[config.mk]
export PLATFORM = asap7
export DESIGN_NAME = cfeb_push_seq_flat
export DESIGN_NICKNAME = d
export VERILOG_FILES = /design/src/rtl/cfeb_seq_pkg.sv /design/src/rtl/cfeb_push_seq_if.sv /design/src/rtl/cfeb_sendcheck_gen.sv /design/src/rtl/cfeb_push_seq.sv /design/src/flat_wrapper.sv
export SDC_FILE = /design/constraint.sdc
export NUM_CORES = 1
export LEC_CHECK = 0
export BUFFER_PORTS_ARGS = -buffer_cell BUFx2_ASAP7_75t_R
export CAP_MARGIN = 20
export CORE_MARGIN = 1
export CORE_UTILIZATION = 55
export CORNER = TC
export DETAILED_ROUTE_END_ITERATION = 10
export GPL_ROUTABILITY_DRIVEN = 0
export PLACE_DENSITY = 0.73
export SETUP_SLACK_MARGIN = 40.0
export SLEW_MARGIN = 20
export SYNTH_ARGS = -nofsm -noshare
export SYNTH_HDL_FRONTEND = slang
export SYNTH_HIERARCHICAL = 1
export SYNTH_MINIMUM_KEEP_SIZE = 0
export SYNTH_SLANG_ARGS = --single-unit
[constraint.sdc]
# times in ps, capacitances in fF
create_clock -name CLK -period 390 [get_ports CLK]
set_input_delay 97.5 -clock CLK [delete_from_list [all_inputs] [get_ports CLK]]
set_output_delay 97.5 -clock CLK [all_outputs]
set_load 0.5 [all_outputs]
[src/rtl/cfeb_seq_pkg.sv]
// Shared constants, counter widths and FSM state encoding for the CFEB
// readout push sequencer.
package cfeb_seq_pkg;

    localparam int NWORDS_DFLT = 96;
    localparam int GAP_DFLT    = 6;
    localparam int XGAP_DFLT   = 12;
    localparam int PDLY_DFLT   = 6;
    localparam int CDLY_DFLT   = 3;

    localparam int WCNT_W = 7;
    localparam int BCNT_W = 4;
    localparam int XCNT_W = 6;

    typedef enum logic [2:0] {
        ST_IDLE = 3'd0,
        ST_DATA = 3'd1,
        ST_GAP  = 3'd2,
        ST_LAST = 3'd3,
        ST_XGAP = 3'd4,
        ST_XFER = 3'd5,
        ST_TAIL = 3'd6
    } state_e;

endpackage

[src/rtl/cfeb_push_seq_if.sv]
// Request/status and CPLD strobe bundle between the readout FSM, the
// sequencer and the CFEB block CPLD pins.
interface cfeb_push_seq_if
    import cfeb_seq_pkg::*;
();
    logic              START;
    logic [BCNT_W-1:0] NBLK;
    logic [XCNT_W-1:0] NXL;
    logic              BUSY;
    logic              PUSH;
    logic              LASTWORD;
    logic              XLOAD;
    logic              SENDCHECK;
    logic              DONE;

    modport master (
        output START, NBLK, NXL,
        input  BUSY, PUSH, LASTWORD, XLOAD, SENDCHECK, DONE
    );

    modport slave (
        input  START, NBLK, NXL,
        output BUSY, PUSH, LASTWORD, XLOAD, SENDCHECK, DONE
    );
endinterface

[src/rtl/cfeb_sendcheck_gen.sv]
// Derives the CPLD SENDCHECK window from PUSH/XLOAD history:
// SENDCHECK(n) = !PUSH(n-CDLY) & PUSH(n-PDLY-CDLY) & !XLOAD(n-PDLY-CDLY).
module cfeb_sendcheck_gen
    import cfeb_seq_pkg::*;
#(
    parameter int PDLY = PDLY_DFLT,
    parameter int CDLY = CDLY_DFLT
) (
    input  logic CLK,
    input  logic RST,
    input  logic PUSH,
    input  logic XLOAD,
    output logic SENDCHECK
);

    logic [PDLY-1:0] sr_p;
    logic [CDLY-1:0] sr_c;
    logic            pre_chk;
    logic            tr;

    assign pre_chk = PUSH & ~XLOAD;
    assign tr      = ~PUSH & sr_p[PDLY-1];

    // NOTE: the history registers are reset on purpose so an aborted sequence
    // cannot leak a stale check window into the next one.
    always_ff @(posedge CLK) begin
        if (RST) begin
            sr_p <= '0;
            sr_c <= '0;
        end else begin
            sr_p <= {sr_p[PDLY-2:0], pre_chk};
            sr_c <= {sr_c[CDLY-2:0], tr};
        end
    end

    assign SENDCHECK = sr_c[CDLY-1];

endmodule

[src/rtl/cfeb_push_seq.sv]
// CFEB readout sequencer: N data blocks of PUSH, a LASTWORD phase, an
// optional XLOAD burst and a drain tail, with all CPLD strobes registered.
module cfeb_push_seq
    import cfeb_seq_pkg::*;
#(
    parameter int NWORDS = NWORDS_DFLT,
    parameter int GAP    = GAP_DFLT,
    parameter int XGAP   = XGAP_DFLT,
    parameter int PDLY   = PDLY_DFLT,
    parameter int CDLY   = CDLY_DFLT
) (
    input  logic           CLK,
    input  logic           RST,
    cfeb_push_seq_if.slave bus
);

    localparam logic [WCNT_W-1:0] WORDS_M1 = WCNT_W'(NWORDS - 1);
    localparam logic [WCNT_W-1:0] GAP_M1   = WCNT_W'(GAP - 1);
    localparam logic [WCNT_W-1:0] XGAP_M1  = WCNT_W'(XGAP - 1);

    state_e            state,    state_nxt;
    logic [WCNT_W-1:0] wcnt,     wcnt_nxt;
    logic [BCNT_W-1:0] bcnt,     bcnt_nxt;
    logic [XCNT_W-1:0] xcnt,     xcnt_nxt;
    logic [XCNT_W-1:0] nxl_q,    nxl_nxt;
    logic              done_nxt;

    logic busy_q, push_q, lastword_q, xload_q, done_q;
    logic sendcheck;

    // NOTE: every signal gets a default before the case so no latch can be
    // inferred on paths that leave it unassigned.
    always_comb begin
        state_nxt = state;
        wcnt_nxt  = wcnt;
        bcnt_nxt  = bcnt;
        xcnt_nxt  = xcnt;
        nxl_nxt   = nxl_q;
        done_nxt  = 1'b0;

        unique case (state)
            ST_IDLE: begin
                // A START landing on the DONE cycle belongs to the old sequence.
                if (bus.START && !done_q) begin
                    nxl_nxt = bus.NXL;
                    if (bus.NBLK != '0) begin
                        state_nxt = ST_DATA;
                        wcnt_nxt  = WORDS_M1;
                        bcnt_nxt  = bus.NBLK - 1'b1;
                    end else if (bus.NXL != '0) begin
                        state_nxt = ST_XGAP;
                        wcnt_nxt  = XGAP_M1;
                    end else begin
                        state_nxt = ST_TAIL;
                        wcnt_nxt  = GAP_M1;
                    end
                end
            end
            ST_DATA: begin
                if (wcnt == '0) begin
                    wcnt_nxt = GAP_M1;
                    if (bcnt != '0) begin
                        state_nxt = ST_GAP;
                        bcnt_nxt  = bcnt - 1'b1;
                    end else begin
                        state_nxt = ST_LAST;
                    end
                end else begin
                    wcnt_nxt = wcnt - 1'b1;
                end
            end
            ST_GAP: begin
                if (wcnt == '0) begin
                    state_nxt = ST_DATA;
                    wcnt_nxt  = WORDS_M1;
                end else begin
                    wcnt_nxt = wcnt - 1'b1;
                end
            end
            ST_LAST: begin
                if (wcnt == '0) begin
                    if (nxl_q != '0) begin
                        state_nxt = ST_XGAP;
                        wcnt_nxt  = XGAP_M1;
                    end else begin
                        state_nxt = ST_TAIL;
                        wcnt_nxt  = GAP_M1;
                    end
                end else begin
                    wcnt_nxt = wcnt - 1'b1;
                end
            end
            ST_XGAP: begin
                if (wcnt == '0) begin
                    state_nxt = ST_XFER;
                    xcnt_nxt  = nxl_q - 1'b1;
                end else begin
                    wcnt_nxt = wcnt - 1'b1;
                end
            end
            ST_XFER: begin
                if (xcnt == '0) begin
                    state_nxt = ST_TAIL;
                    wcnt_nxt  = GAP_M1;
                end else begin
                    xcnt_nxt = xcnt - 1'b1;
                end
            end
            ST_TAIL: begin
                if (wcnt == '0) begin
                    state_nxt = ST_IDLE;
                    done_nxt  = 1'b1;
                end else begin
                    wcnt_nxt = wcnt - 1'b1;
                end
            end
            default: state_nxt = ST_IDLE;
        endcase
    end

    // NOTE: sequential state uses non-blocking assignments so every flop
    // samples the pre-edge values regardless of statement order.
    always_ff @(posedge CLK) begin
        if (RST) begin
            state      <= ST_IDLE;
            wcnt       <= '0;
            bcnt       <= '0;
            xcnt       <= '0;
            nxl_q      <= '0;
            busy_q     <= 1'b0;
            push_q     <= 1'b0;
            lastword_q <= 1'b0;
            xload_q    <= 1'b0;
            done_q     <= 1'b0;
        end else begin
            state      <= state_nxt;
            wcnt       <= wcnt_nxt;
            bcnt       <= bcnt_nxt;
            xcnt       <= xcnt_nxt;
            nxl_q      <= nxl_nxt;
            busy_q     <= (state_nxt != ST_IDLE);
            push_q     <= (state_nxt == ST_DATA) || (state_nxt == ST_XFER);
            lastword_q <= (state_nxt == ST_LAST);
            xload_q    <= (state_nxt == ST_XFER);
            done_q     <= done_nxt;
        end
    end

    cfeb_sendcheck_gen #(
        .PDLY (PDLY),
        .CDLY (CDLY)
    ) u_sendcheck_gen (
        .CLK       (CLK),
        .RST       (RST),
        .PUSH      (push_q),
        .XLOAD     (xload_q),
        .SENDCHECK (sendcheck)
    );

    assign bus.BUSY      = busy_q;
    assign bus.PUSH      = push_q;
    assign bus.LASTWORD  = lastword_q;
    assign bus.XLOAD     = xload_q;
    assign bus.SENDCHECK = sendcheck;
    assign bus.DONE      = done_q;

endmodule

[src/flat_wrapper.sv]
// flat-port wrapper written by rule: the top's interface ports become plain ports
module cfeb_push_seq_flat import cfeb_seq_pkg::*;
#(
    parameter int NWORDS = NWORDS_DFLT,
    parameter int GAP    = GAP_DFLT,
    parameter int XGAP   = XGAP_DFLT,
    parameter int PDLY   = PDLY_DFLT,
    parameter int CDLY   = CDLY_DFLT
)
  (CLK, RST, bus_START, bus_NBLK, bus_NXL, bus_BUSY, bus_PUSH, bus_LASTWORD, bus_XLOAD, bus_SENDCHECK, bus_DONE);
  cfeb_push_seq_if bus_i ();
  input  logic CLK;
  input  logic RST;
  input wire logic [$bits(bus_i.START)-1:0] bus_START;
  input wire logic [$bits(bus_i.NBLK)-1:0] bus_NBLK;
  input wire logic [$bits(bus_i.NXL)-1:0] bus_NXL;
  output wire logic [$bits(bus_i.BUSY)-1:0] bus_BUSY;
  output wire logic [$bits(bus_i.PUSH)-1:0] bus_PUSH;
  output wire logic [$bits(bus_i.LASTWORD)-1:0] bus_LASTWORD;
  output wire logic [$bits(bus_i.XLOAD)-1:0] bus_XLOAD;
  output wire logic [$bits(bus_i.SENDCHECK)-1:0] bus_SENDCHECK;
  output wire logic [$bits(bus_i.DONE)-1:0] bus_DONE;
  assign bus_i.START = bus_START;
  assign bus_i.NBLK = bus_NBLK;
  assign bus_i.NXL = bus_NXL;
  assign bus_BUSY = bus_i.BUSY;
  assign bus_PUSH = bus_i.PUSH;
  assign bus_LASTWORD = bus_i.LASTWORD;
  assign bus_XLOAD = bus_i.XLOAD;
  assign bus_SENDCHECK = bus_i.SENDCHECK;
  assign bus_DONE = bus_i.DONE;
  cfeb_push_seq #(.NWORDS(NWORDS), .GAP(GAP), .XGAP(XGAP), .PDLY(PDLY), .CDLY(CDLY)) u_core (.CLK(CLK), .RST(RST), .bus(bus_i));
endmodule
==> results of run 1 <==
[critical path, delay by kind of cell, from the launching register on]
family | cells | cell delay, ps
flip-flops | 1 | 84
AND/OR/NAND/NOR | 3 | 143
AO/OA/AOI/OAI | 2 | 44
buffers and inverters | 1 | 40
[per-stage QoR]
stage / util [%] / setup slack [ps] / total power, mW
after floorplan: - / 61.30 / 0.3567
after global placement: 62.56 / 31.74 / 0.3796
after CTS: 63.92 / 66.56 / 0.4482
final: 63.92 / 62.87 / 0.4489
after global routing: 63.92 / 56.73 / 0.4630
after detailed placement: 62.56 / 29.85 / 0.3798
[placed cells by master (no fill, tap or decap), types with 3 or more instances in the layout]
| master | instances |
|---|---|
| OR4x1 | 5 |
| NOR3x1 | 3 |
| OA211x2 | 18 |
| INVx1 | 25 |
| OAI21x1 | 3 |
| NOR2x1 | 14 |
| AND2x2 | 14 |
| XNOR2x2 | 4 |
| OR2x2 | 9 |
| DFFHQNx1 | 40 |
| NAND2x1 | 23 |
| OR3x1 | 10 |
| AOI21x1 | 12 |
| AOI211x1 | 5 |
| BUFx3 | 9 |
| BUFx2 | 23 |
| AND3x1 | 16 |
| OA21x2 | 11 |
| AO21x1 | 24 |
| AND4x1 | 7 |
[power by group through the flow]
stage | logic (mW) | clock network [mW] | registers (mW)
finish | 0.199 | 0.0732 | 0.177
global route | 0.207 | 0.0769 | 0.179
CTS | 0.198 | 0.0736 | 0.177
detailed placement | 0.197 | 0 | 0.182
global placement | 0.197 | 0 | 0.183
floorplan | 0.180 | 0 | 0.177
[cell type report]
| type | instances | area [um2] | area share, % |
|---|---|---|---|
| multi-input combinational | 196 | 20.48 | 54.14 |
| sequential | 40 | 11.66 | 30.83 |
| timing repair buffer | 27 | 2.100 | 5.549 |
| tap | 56 | 1.633 | 4.316 |
| inverter | 26 | 1.152 | 3.044 |
| clock buffer | 7 | 0.6853 | 1.811 |
| clock inverter | 1 | 0.1166 | 0.3083 |
[kinds of logic (layout without fill, tap and decap cells)]
group / count (synthesis) / after routing / synth area share, %
flops: 40 / 40 / 34.10
xor+xnor: 6 / 6 / 2.813
compound gates: 80 / 80 / 26.56
simple gates: 110 / 110 / 30.52
buf+inv: 37 / 61 / 6.010
[registers in the layout (all words and copies together), names as in the netlist]
name,flops
u_core/state,3
u_core/bus.DONE,1
u_core/u_sendcheck_gen/sr_c,3
u_core/bcnt,4
u_core/bus.LASTWORD,1
u_core/u_sendcheck_gen/sr_p,6
u_core/bus.PUSH,1
u_core/wcnt,7
u_core/bus.BUSY,1
u_core/xcnt,6
u_core/bus.XLOAD,1
u_core/nxl_q,6
[how the worst min path moves through the flow]
stage                                                 to  slack [ps]  cells after the start
after CTS                 u_core/u_sendcheck_gen/sr_c[1]          46                      1
after global routing      u_core/u_sendcheck_gen/sr_c[1]          49                      1
after global placement    u_core/u_sendcheck_gen/sr_p[2]          49                      1
after floorplan           u_core/u_sendcheck_gen/sr_c[1]          48                      1
final                     u_core/u_sendcheck_gen/sr_c[1]          46                      1
after detailed placement  u_core/u_sendcheck_gen/sr_p[3]          50                      1
[layer usage]
layer	track usage (%)	vias to the layer above	part of all wire, %
M5	1.766	0	1.3
M3	14.50	106	48
M7	0	-	0
M4	2.604	10	8.7
M2	18.86	1318	42
M1	-	1018	-
M6	0	0	0
==> impl_summary.txt, run 1 <==
----------------------------------------------------
[Power]
  Worst IR Drop VDD ... 2.251 mV
  Net switching share of the total power ... 36.30%
  Pleak ... 31.85 nW
  P per Cell Area ... 11870 nW/um2
  Power share of the clock group ... 16.3%
  Sequential power share ... 39.5%
  Combinational fraction of design power ... 44.2%
  Internal portion of total power ... 0.2859 mW
  Switching component of the power ... 0.1630 mW

[Clock tree]
  CTS H-tree lvls ... 2
  Latest clock arrival within the worst-skew pair ... 56 ps
  TritonCTS Buffers ... 5
  Buffer cell driving the clock tree root ... BUFx2
  Resized cells post-CTS ... 0
  Count of buffers added by post-CTS timing repair for setup ... 0
  Worst-path clk slew ... 41 ps
  Hold-fix buffers at CTS ... 0
  Clock tree sinks ... 40
  Max clock buf depth ... 2
  Clock tree from TritonCTS ... done

[Worst setup path]
  CP Launch Point ... u_core/state[1]
  Worst setup endpoint ... u_core/bcnt[3]
  Crit path capture type ... flip-flop
  Required @ worst endpoint ... 431 ps
  RR Startpoint ... u_core/state[1]
  Worst setup path class ... flip-flop to flip-flop
  Worst-case reg-to-reg path depth ... 6
  CP Cell Sequence ... INVx1 -> OR3x1 -> OR3x1 -> AO21x1 -> OR4x1 -> AOI21x1
  Register-to-register setup slack ... 63 ps
  Type of origin of the critical path ... flip-flop
  Critical Path AT ... 368 ps
  Critical register-to-register path endpoint ... u_core/bcnt[3]
  Cell repeated most along the worst path ... OR3x1
  Critical-path maximum fanout ... 8
  Longest individual stage delay on the worst path ... 84 ps
  Slowest library cell on the worst path ... DFFHQNx1

[Routing]
  Routed wl M4 ... 52 um
  Routed length per instance ... 1.694 um
  Routed Antenna Nets ... 0
  Via Count ... 2452
  Via density ... 6.946
  Detailed router's first-iteration violation count ... 64
  Post-route M2 wirelength ... 251 um
  Sum of M3 wire segment lengths after detailed routing ... 285 um
  Sum of routed wire length over all layers ... 598 um
  Router iterations before antenna repair ... 2
  DRC violations left ... 0

[Place]
  Placement Cell Area ... 37.03 um2
  DP HPWL ... 447.4 um
  Number of placed instances with taps included ... 345
  Number of buffers inserted by port buffering ... 18

[Yosys]
  Syn Nets ... 286
  Library cell with the largest summed area after synthesis ... DFFHQNx1
  Leading post-synthesis cells by instance count ... DFFHQNx1 (40), INVx1 (25), AO21x1 (24)
  Yosys warnings ... 34
  Most instantiated library cell after synthesis ... DFFHQNx1
  Number of distinct library cells after synthesis ... 35
  Synth Instances ... 273
  Sequential-to-total area share from yosys stat ... 34.10%
  Post-synth top area share ... 34.10%
  Share of flip-flops with an asynchronous set or reset after synthesis ... 0%
  Primary FF master, synth ... DFFHQNx1
  Synthesized cell area ... 34.21 um2
  Leading cell types by total area after synthesis ... DFFHQNx1 (34%), AO21x1 (6.1%), OA211x2 (6.1%)
  Mean post-synth cell area ... 0.1253 um2
  Number of register bits inferred by synthesis ... 40

[Final layout]
  Area Growth Syn to Fin ... 10.61%
  Final non-filler cell area ... 37.84 um2
  Post-layout nets ... 309
  Ant. Diodes ... 0
  Fraction of layout instances using a drive strength above 1 ... 35.02%
  Number of fill cells ... 347
  Fin cells ... 353

[Floorplanning]
  Initial standard-cell utilization of the core ... 57.78%
  Area of the core ... 59.19 um2
  I/O pin count ... 19
  Die Span Y ... 9.886 um
  Rows ... 28
  Total die area ... 97.73 um2
  Die W ... 9.886 um

[Min path]
  Critical hold path startpoint ... u_core/u_sendcheck_gen/sr_c[0]
  Class of the most critical hold timing path ... flip-flop to flip-flop

[STA]
  Final count of negative-setup-slack endpoints ... 0
  Max Transition Viols Final ... 0
  Final Critical Period ... 327.1 ps
  Max Clock Skew ... 6.388 ps
  Period utilisation layout ... 83.88%
  Worst slew margin relative to its limit ... 70.69%
  Slew at the pin with the worst max-slew slack ... 93.80 ps
  Worst Hold Slack ... 45.66 ps
  Final TNS setup ... 0 ps
  Final hold violation count ... 0
  Fmax achieved ... 3057 MHz
  Unrepaired setup endpoints after global routing ... no

[Outcome]
  Run status ... completed

[Job]
  Maximum capacitance violations ... 0

[Global routing]
  GRT overflow ... 0
  Global routing usage summed across all routing layers ... 7.752%
  Pin count of the biggest net entering global routing ... 19
  First-pass GRT wire length ... 996 um
  Vias in the first global route ... 2238

----------------------------------------------------
Power figures use the tool's default switching activity.
==> run 2: changes to the inputs <==
--- a/config.mk
+++ b/config.mk
@@ -5,6 +5,7 @@
 export SDC_FILE = /design/constraint.sdc
 export NUM_CORES = 1
 export LEC_CHECK = 0
+export ABC_AREA = 1
 export BUFFER_PORTS_ARGS = -buffer_cell BUFx2_ASAP7_75t_R
 export CAP_MARGIN = 20
 export CORE_MARGIN = 1
@@ -12,7 +13,7 @@
 export CORNER = TC
 export DETAILED_ROUTE_END_ITERATION = 10
 export GPL_ROUTABILITY_DRIVEN = 0
-export PLACE_DENSITY = 0.73
+export PLACE_DENSITY = 0.72
 export SETUP_SLACK_MARGIN = 40.0
 export SLEW_MARGIN = 20
 export SYNTH_ARGS = -nofsm -noshare
==> constraint.sdc (replaced) <==
# times in ps, capacitances in fF
create_clock -name CLK -period 320 [get_ports CLK]
set_input_delay 80 -clock CLK [delete_from_list [all_inputs] [get_ports CLK]]
set_output_delay 80 -clock CLK [all_outputs]
set_load 0.5 [all_outputs]
==> impl_summary.txt, run 2 <==
----------------------------------------------------
[Outcome]
  Run status ... completed

[Power]
  Worst IR Drop VDD ... 3.284 mV (+46%)
  Net switching share of the total power ... 39.63% (+3.3 points)
  Power share of the clock group ... 17.4% (+1.1 points)
  Combinational fraction of design power ... 48.2% (+4.0 points)
  Internal portion of total power ... 0.3667 mW (+28%)
  Sequential power share ... 34.3% (-5.2 points)
  Overall power consumption ... 0.6075 mW (+35%)
  Pleak ... 38.46 nW (+21%)
  P per Cell Area ... 13890 nW/um2 (+17%)
  Switching component of the power ... 0.2408 mW (+48%)

[Worst setup path]
  RR Startpoint ... u_core/state[0]
  Crit path capture type ... flip-flop
  Type of origin of the critical path ... flip-flop
  Worst setup path class ... flip-flop to flip-flop
  Slowest library cell on the worst path ... DFFHQNx2
  Worst-case reg-to-reg path depth ... 9 (+3)
  CP delay by family, top ... simple AND/OR/NAND/NOR gates
  Longest individual stage delay on the worst path ... 81 ps (-3 ps)
  Bufs and invs on worst path ... 2 (+1)
  Required @ worst endpoint ... 364 ps (-67 ps)
  CP Cell Sequence ... BUFx6f -> NAND3x2 -> NOR2x2 -> BUFx6f -> AOI22x1 -> NAND2x1 -> OAI21x1 -> NOR2x1 -> NOR2x2
  Critical-path maximum fanout ... 5 (-3)
  Register-to-register setup slack ... 37 ps (-26 ps)
  Critical register-to-register path endpoint ... u_core/xcnt[0]
  Critical Path AT ... 327 ps (-41 ps)

[Clock tree]
  Worst-path clk slew ... 44 ps (+3 ps)
  TritonCTS Buffers ... 5 (unchanged)
  Clock tree sinks ... 40 (unchanged)
  Max clock buf depth ... 2 (unchanged)
  Latest clock arrival within the worst-skew pair ... 56 ps (about the same)
  CTS H-tree lvls ... 2 (unchanged)
  Buffer cell driving the clock tree root ... BUFx2
  Clock tree from TritonCTS ... done

[Routing]
  Routed wl M4 ... 26 um (-50%)
  Post-route M2 wirelength ... 229 um (-8.8%)
  Router iterations before antenna repair ... 3 (+1)
  Sum of M3 wire segment lengths after detailed routing ... 326 um (+14%)
  DRC violations left ... 0 (unchanged)
  Routed Antenna Nets ... 0 (unchanged)
  Sum of routed wire length over all layers ... 606 um (+1.3%)
  Detailed router's first-iteration violation count ... 43 (-33%)
  Via Count ... 2489 (+1.5%)
  Via density ... 6.207 (-11%)
  Routed length per instance ... 1.511 um (-11%)

[Yosys]
  Most instantiated library cell after synthesis ... NAND2x1
  Library cell with the largest summed area after synthesis ... DFFHQNx1
  Leading post-synthesis cells by instance count ... NAND2x1 (44), DFFHQNx1 (40), INVx1 (29)
  Yosys warnings ... 34 (unchanged)
  Leading cell types by total area after synthesis ... DFFHQNx1 (31%), NAND2x1 (10%), NOR2x1 (6.1%)
  Synth Instances ... 293 (+7.3%)
  Sequential-to-total area share from yosys stat ... 31.21% (-2.9 points)
  Number of distinct library cells after synthesis ... 35 (unchanged)
  Mean post-synth cell area ... 0.1275 um2 (+1.8%)
  Number of register bits inferred by synthesis ... 40 (unchanged)
  Synthesized cell area ... 37.37 um2 (+9.3%)
  Primary FF master, synth ... DFFHQNx1
  Share of flip-flops with an asynchronous set or reset after synthesis ... 0% (unchanged)
  Syn Nets ... 306 (+7.0%)
  Post-synth top area share ... 31.21% (-2.9 points)

[Global routing]
  First-pass GRT wire length ... 1015 um (+1.9%)
  GRT overflow ... 0 (unchanged)
  Vias in the first global route ... 2383 (+6.5%)
  Pin count of the biggest net entering global routing ... 25 (+6)
  Global routing usage summed across all routing layers ... 7.704% (-0.049 points)

[STA]
  Fmax achieved ... 3534 MHz (+16%)
  Period utilisation layout ... 88.43% (+4.6 points)
  Final TNS setup ... 0 ps (unchanged)
  Unrepaired setup endpoints after global routing ... yes
  Final hold violation count ... 0 (unchanged)
  Max Clock Skew ... 6.111 ps (-0.2769 ps)
  Worst slew margin relative to its limit ... 64.60% (-6.1 points)
  Slew at the pin with the worst max-slew slack ... 113.3 ps (+19.48 ps)
  Final Critical Period ... 283.0 ps (-44.16 ps)
  Final count of negative-setup-slack endpoints ... 0 (unchanged)
  Max Transition Viols Final ... 0 (unchanged)

[Min path]
  Endpoint, Worst Hold ... u_core/nxl_q[5]
  Hold Path Stages ... 2 (+1)
  Class of the most critical hold timing path ... input port to flip-flop
  Critical hold path startpoint ... bus_NXL[5]

[Place]
  DP HPWL ... 465 um (+3.9%)
  Number of buffers inserted by port buffering ... 18 (unchanged)
  Placement Cell Area ... 40.26 um2 (+8.7%)

[Job]
  Maximum capacitance violations ... 0 (unchanged)

[Final layout]
  Number of fill cells ... 361 (+4.0%)
  Ant. Diodes ... 0 (unchanged)
  Most frequent cells in the layout ... NAND2x1 (39), DFFHQNx1 (39), INVx1 (26), NOR2x1 (26), BUFx3 (24)
  Fraction of layout instances using a drive strength above 1 ... 37.24% (+2.2 points)
  Area Growth Syn to Fin ... 17.09%
  Final non-filler cell area ... 43.75 um2 (+16%)
  Largest register by flop count ... u_core/wcnt
  Largest register FFs ... 7 (unchanged)
  Post-layout nets ... 353 (+14%)
  Area taken by flip-flops and latches ... 11.68 um2 (+0.13%)
  Area occupied by multi-input gates ... 23.11 um2 (+13%)

[Floorplanning]
  I/O pin count ... 19 (unchanged)
  Initial standard-cell utilization of the core ... 56.21% (-1.6 points)
  Area of the core ... 66.48 um2 (+12%)
  Rows ... 30 (+7.1%)
  Die Span Y ... 10.24 um (+3.6%)
  Die W ... 10.24 um (+3.6%)
  Total die area ... 104.9 um2 (+7.3%)

----------------------------------------------------
[run 2: through the flow]
| stage | util [%] | setup WS [ps] | cells | hold slack (ps) |
|---|---|---|---|---|
| 2_1_floorplan | - | 36.75 | 293 | 52.84 |
| 3_5_place_dp | 60.55 | 18.65 | 371 | 54.57 |
| 4_1_cts | 64.78 | 38.82 | 395 | 48.85 |
| 3_3_place_gp | 60.55 | 20.79 | 371 | 53.89 |
| 6_report | 65.81 | 37.02 | 401 | 50.36 |
| 5_1_grt | 65.81 | 29.40 | 401 | 47.04 |
[run 2: worst max path at each step]
stage / from / to / cells after the start
2_1_floorplan: u_core/state[0] / u_core/xcnt[0] / 9
5_1_grt: u_core/state[0] / u_core/xcnt[2] / 9
3_3_place_gp: bus_NBLK[2] / u_core/xcnt[0] / 9
6_report: u_core/state[0] / u_core/xcnt[0] / 9
3_5_place_dp: bus_NBLK[2] / u_core/xcnt[0] / 9
4_1_cts: u_core/state[0] / u_core/xcnt[0] / 8
[run 2: power by group through the flow]
stage          clock (mW)  sequential, mW  combinational (mW)
3_5_place_dp            0           0.218               0.261
6_report            0.106           0.209               0.293
5_1_grt             0.112           0.210               0.306
3_3_place_gp            0           0.218               0.260
4_1_cts             0.107           0.209               0.284
2_1_floorplan           0           0.216               0.237
[run 2: kinds of logic (layout without fill, tap and decap cells)]
logic type | after synthesis | count (layout) | synth area share (%)
flops | 40 | 40 | 31.21
simple gates | 124 | 124 | 35.19
xor+xnor | 5 | 5 | 2.146
compound gates | 80 | 81 | 23.33
buf+inv | 44 | 91 | 8.115
[run 2: area by class of cell]
| type | instances | share of cell area, % |
|---|---|---|
| clock inverter | 2 | 0.4332 |
| multi-input combinational | 210 | 52.82 |
| sequential | 40 | 26.69 |
| clock buffer | 6 | 1.833 |
| tap | 60 | 3.999 |
| inverter | 34 | 4.165 |
| timing repair buffer | 49 | 10.06 |
[run 2: timing repair]
action	in CTS	in global routing
gates resized for setup	6	4
cloned	1	0
setup endpoints to repair	16	25
pin swaps	7	8
setup buffers	15	6
hold buffers	0	0
[run 2: metal layers]
layer / share of wire (%) / track usage (%)
M2: 38 / 15.93
M3: 54 / 17.08
M4: 4.3 / 1.603
M5: 3.6 / 2.419
M6: 0 / 0
M7: 0 / 0
==> run 3: changes to the inputs <==
--- a/config.mk
+++ b/config.mk
@@ -5,19 +5,15 @@
 export SDC_FILE = /design/constraint.sdc
 export NUM_CORES = 1
 export LEC_CHECK = 0
-export ABC_AREA = 1
 export BUFFER_PORTS_ARGS = -buffer_cell BUFx2_ASAP7_75t_R
 export CAP_MARGIN = 20
 export CORE_MARGIN = 1
 export CORE_UTILIZATION = 55
 export CORNER = TC
 export DETAILED_ROUTE_END_ITERATION = 10
-export GPL_ROUTABILITY_DRIVEN = 0
-export PLACE_DENSITY = 0.72
+export PLACE_DENSITY = 0.73
 export SETUP_SLACK_MARGIN = 40.0
 export SLEW_MARGIN = 20
 export SYNTH_ARGS = -nofsm -noshare
 export SYNTH_HDL_FRONTEND = slang
-export SYNTH_HIERARCHICAL = 1
-export SYNTH_MINIMUM_KEEP_SIZE = 0
 export SYNTH_SLANG_ARGS = --single-unit
==> impl_summary.txt, run 3 <==
----------------------------------------------------
[Yosys]
  Xor/xnor share of the synthesized area ... 5.473% (+3.3 points)
  Library cell with the largest summed area after synthesis ... DFFHQNx1
  Post-synth top area share ... 33.17% (+2.0 points)
  Primary FF master, synth ... DFFHQNx1
  Number of register bits inferred by synthesis ... 40 (unchanged)
  Simple-Gate Fraction of Synth Area ... 29.81% (-5.4 points)
  Yosys warnings ... 1 (-97%)
  Synthesized cell area ... 35.17 um2 (-5.9%)
  Post-synthesis adder-cell area fraction ... 0% (unchanged)
  Sequential-to-total area share from yosys stat ... 33.17% (+2.0 points)
  Synth Instances ... 276 (-5.8%)
  Synthesized-area fraction occupied by ao, oa, aoi and oai cells ... 25.04% (+1.7 points)
  Mean post-synth cell area ... 0.1274 um2 (about the same)
  Most instantiated library cell after synthesis ... DFFHQNx1
  Leading post-synthesis cells by instance count ... DFFHQNx1 (40), AO21x1 (28), AND2x2 (20), AND3x1 (20), INVx1 (20)
  Syn Nets ... 289 (-5.6%)
  Number of distinct library cells after synthesis ... 40 (+14%)
  Dominant combinational cell family by area after synthesis ... simple AND/OR/NAND/NOR gates
  Leading cell types by total area after synthesis ... DFFHQNx1 (33%), AO21x1 (7.0%), AND2x2 (5.0%)
  Share of flip-flops with an asynchronous set or reset after synthesis ... 0% (unchanged)

[Global routing]
  Pin count of the biggest net entering global routing ... 20 (-20%)
  Global routing usage summed across all routing layers ... 8.388% (+0.68 points)
  GRT overflow ... 0 (unchanged)
  First-pass GRT wire length ... 1093 um (+7.7%)
  Vias in the first global route ... 2522 (+5.8%)

[Floorplanning]
  Die W ... 9.996 um (-2.4%)
  Area of the core ... 62.15 um2 (-6.5%)
  I/O pin count ... 19 (unchanged)
  Rows ... 29 (-3.3%)
  Die Span Y ... 9.996 um (-2.4%)
  Initial standard-cell utilization of the core ... 56.58% (+0.37 points)
  Total die area ... 99.92 um2 (-4.7%)

[STA]
  Final Critical Period ... 287.6 ps (+4.649 ps)
  Max Transition Viols Final ... 0 (unchanged)
  Final count of negative-setup-slack endpoints ... 0 (unchanged)
  Slew at the pin with the worst max-slew slack ... 79.00 ps (-34.29 ps)
  Final critical-path setup slack ... 32.37 ps (-4.649 ps)
  Fmax achieved ... 3477 MHz (-1.6%)
  Max Clock Skew ... 5.262 ps (-0.8496 ps)
  Period utilisation layout ... 89.88% (+1.5 points)
  Final TNS setup ... 0 ps (unchanged)
  Unrepaired setup endpoints after global routing ... yes
  Worst slew margin relative to its limit ... 75.31% (+11 points)
  Final hold violation count ... 0 (unchanged)

[Final layout]
  Area Growth Syn to Fin ... 20.61%
  Post-layout nets ... 346 (-2.0%)
  Fraction of layout instances using a drive strength above 1 ... 47.01% (+9.8 points)
  Number of fill cells ... 319 (-12%)
  Ant. Diodes ... 0 (unchanged)
  Commonest non-fill, non-tap cell in the layout ... DFFHQNx1
  Largest register FFs ... 7 (unchanged)
  Final cell utilization of the core ... 68.24% (+2.4 points)
  Most frequent cells in the layout ... DFFHQNx1 (39), BUFx3 (36), AO21x1 (27)
  Largest register by flop count ... u_core.wcnt
  Final non-filler cell area ... 42.41 um2 (-3.1%)

[Worst setup path]
  Critical-path maximum fanout ... 5 (unchanged)
  Required @ worst endpoint ... 376 ps (+11 ps)
  Worst setup path class ... flip-flop to flip-flop
  Type of origin of the critical path ... flip-flop
  Critical Path AT ... 343 ps (+16 ps)
  Crit path capture type ... flip-flop

[Clock tree]
  Buffer cell driving the clock tree root ... BUFx2
  Latest clock arrival within the worst-skew pair ... 56 ps (about the same)
  Worst-path clk slew ... 42 ps (-2 ps)
  TritonCTS Buffers ... 5 (unchanged)
  Clock tree from TritonCTS ... done
  Clock tree sinks ... 40 (unchanged)
  CTS H-tree lvls ... 2 (unchanged)
  Max clock buf depth ... 2 (unchanged)

[Routing]
  Router iterations before antenna repair ... 4 (+1)
  Sum of routed wire length over all layers ... 684 um (+13%)
  DRC violations left ... 0 (unchanged)
  Via Count ... 2699 (+8.4%)
  Routed length per instance ... 1.745 um (+15%)
  Routed Antenna Nets ... 0 (unchanged)
  Via density ... 6.885 (+11%)
  Detailed router's first-iteration violation count ... 53 (+23%)

[Job]
  Maximum capacitance violations ... 0 (unchanged)

[Power]
  Net switching share of the total power ... 37.64% (-2.0 points)
  Pleak ... 39.50 nW (+2.7%)
  Switching component of the power ... 0.2538 mW (+5.4%)
  Overall power consumption ... 0.6743 mW (+11%)
  P per Cell Area ... 15900 nW/um2 (+14%)
  Internal portion of total power ... 0.4204 mW (+15%)
  Worst IR Drop VDD ... 3.756 mV (+14%)
  Power share of the clock group ... 11.5% (-5.9 points)
  Sequential power share ... 32.2% (-2.1 points)
  Combinational fraction of design power ... 56.4% (+8.2 points)

[Outcome]
  Run status ... completed

[Min path]
  Class of the most critical hold timing path ... flip-flop to flip-flop

[Place]
  Last weighted congestion value of the routability-driven placer ... 0.5379
  Placement Cell Area ... 38.64 um2 (-4.0%)
  DP HPWL ... 462.3 um (-0.58%)
  Setup slack after placement ... 13.78 ps (-4.871 ps)
  Number of buffers inserted by port buffering ... 18 (unchanged)

----------------------------------------------------
[run 3: cell types whose count changed in the layout (fill, tap and decap cells not counted), sizes merged, moves of 11 or more]
cell   delta
NAND2    -31
BUF      +13
AOI21    -13
NOR2     -21
INV      -11
AND3     +12
OAI21    -15
[run 3: power by group through the flow]
stage / Combinational, mW / Clock [mW] / Sequential [mW]
floorplan: 0.285 / 0 / 0.223
global placement: 0.320 / 0 / 0.225
detailed placement: 0.320 / 0 / 0.225
CTS: 0.360 / 0.0779 / 0.216
global route: 0.395 / 0.0820 / 0.218
finish: 0.380 / 0.0774 / 0.217
[run 3: final timing paths]
kind	depth (start not counted)	slack (ps)	startpoint	end
hold reg to reg	1	46	u_core.u_sendcheck_gen.sr_c[1]	u_core.u_sendcheck_gen.sr_c[2]
setup / recovery	7	32	u_core.wcnt[4]	u_core.bcnt[0]
setup reg to reg	7	32	u_core.wcnt[4]	u_core.bcnt[0]
hold / removal	1	46	u_core.u_sendcheck_gen.sr_c[1]	u_core.u_sendcheck_gen.sr_c[2]
[run 3: logic make-up after synthesis]
| family | Yosys count |
|---|---|
| AO/OA/AOI/OAI | 77 |
| XOR/XNOR | 12 |
| buffers and inverters | 35 |
| flip-flops | 40 |
| AND/OR/NAND/NOR | 112 |
[run 3: through the flow]
step,hold slack (ps),instances
floorplan,48.86,276
global placement,49.18,357
detailed placement,49.42,357
CTS,47.00,383
global route,46.53,392
finish,46.26,392
[run 3: cell type report]
class,instances,area [um2],share of cell area (%)
clock buffers,5,0.3645,0.8594
clock inverters,3,0.2770,0.6531
inverters,22,1.035,2.441
multi-input cells,201,21.77,51.32
flip-flops and latches,40,11.68,27.54
well taps,58,1.691,3.988
repair buffers,63,5.599,13.20
[run 3: per-layer routing]
metal  vias to the layer above  GRT usage (%)  routed length [um]
M1                        1093              -                   -
M2                        1436          19.00                 273
M3                         154          17.16                 336
M4                          14          2.301                  59
M5                           2          1.928                  14
M6                           0              0                   0
M7                           -              0                   0
[run 3: what timing repair did]
action	4_1_cts	5_1_grt
hold buffers	0	0
gates resized for setup	8	11
setup buffers	16	9
gates cloned	2	0
pin swaps	5	12
endpoints found under the setup margin	17	15
[run 3: critical path, stage by stage, from the launching register on]
cell and delay (ps):
DFFHQNx1 68, AND4x2 49, NAND2x2 19, BUFx6f 21
OA33x2 38, AO21x2 32, AO21x1 24, OA211x2 34
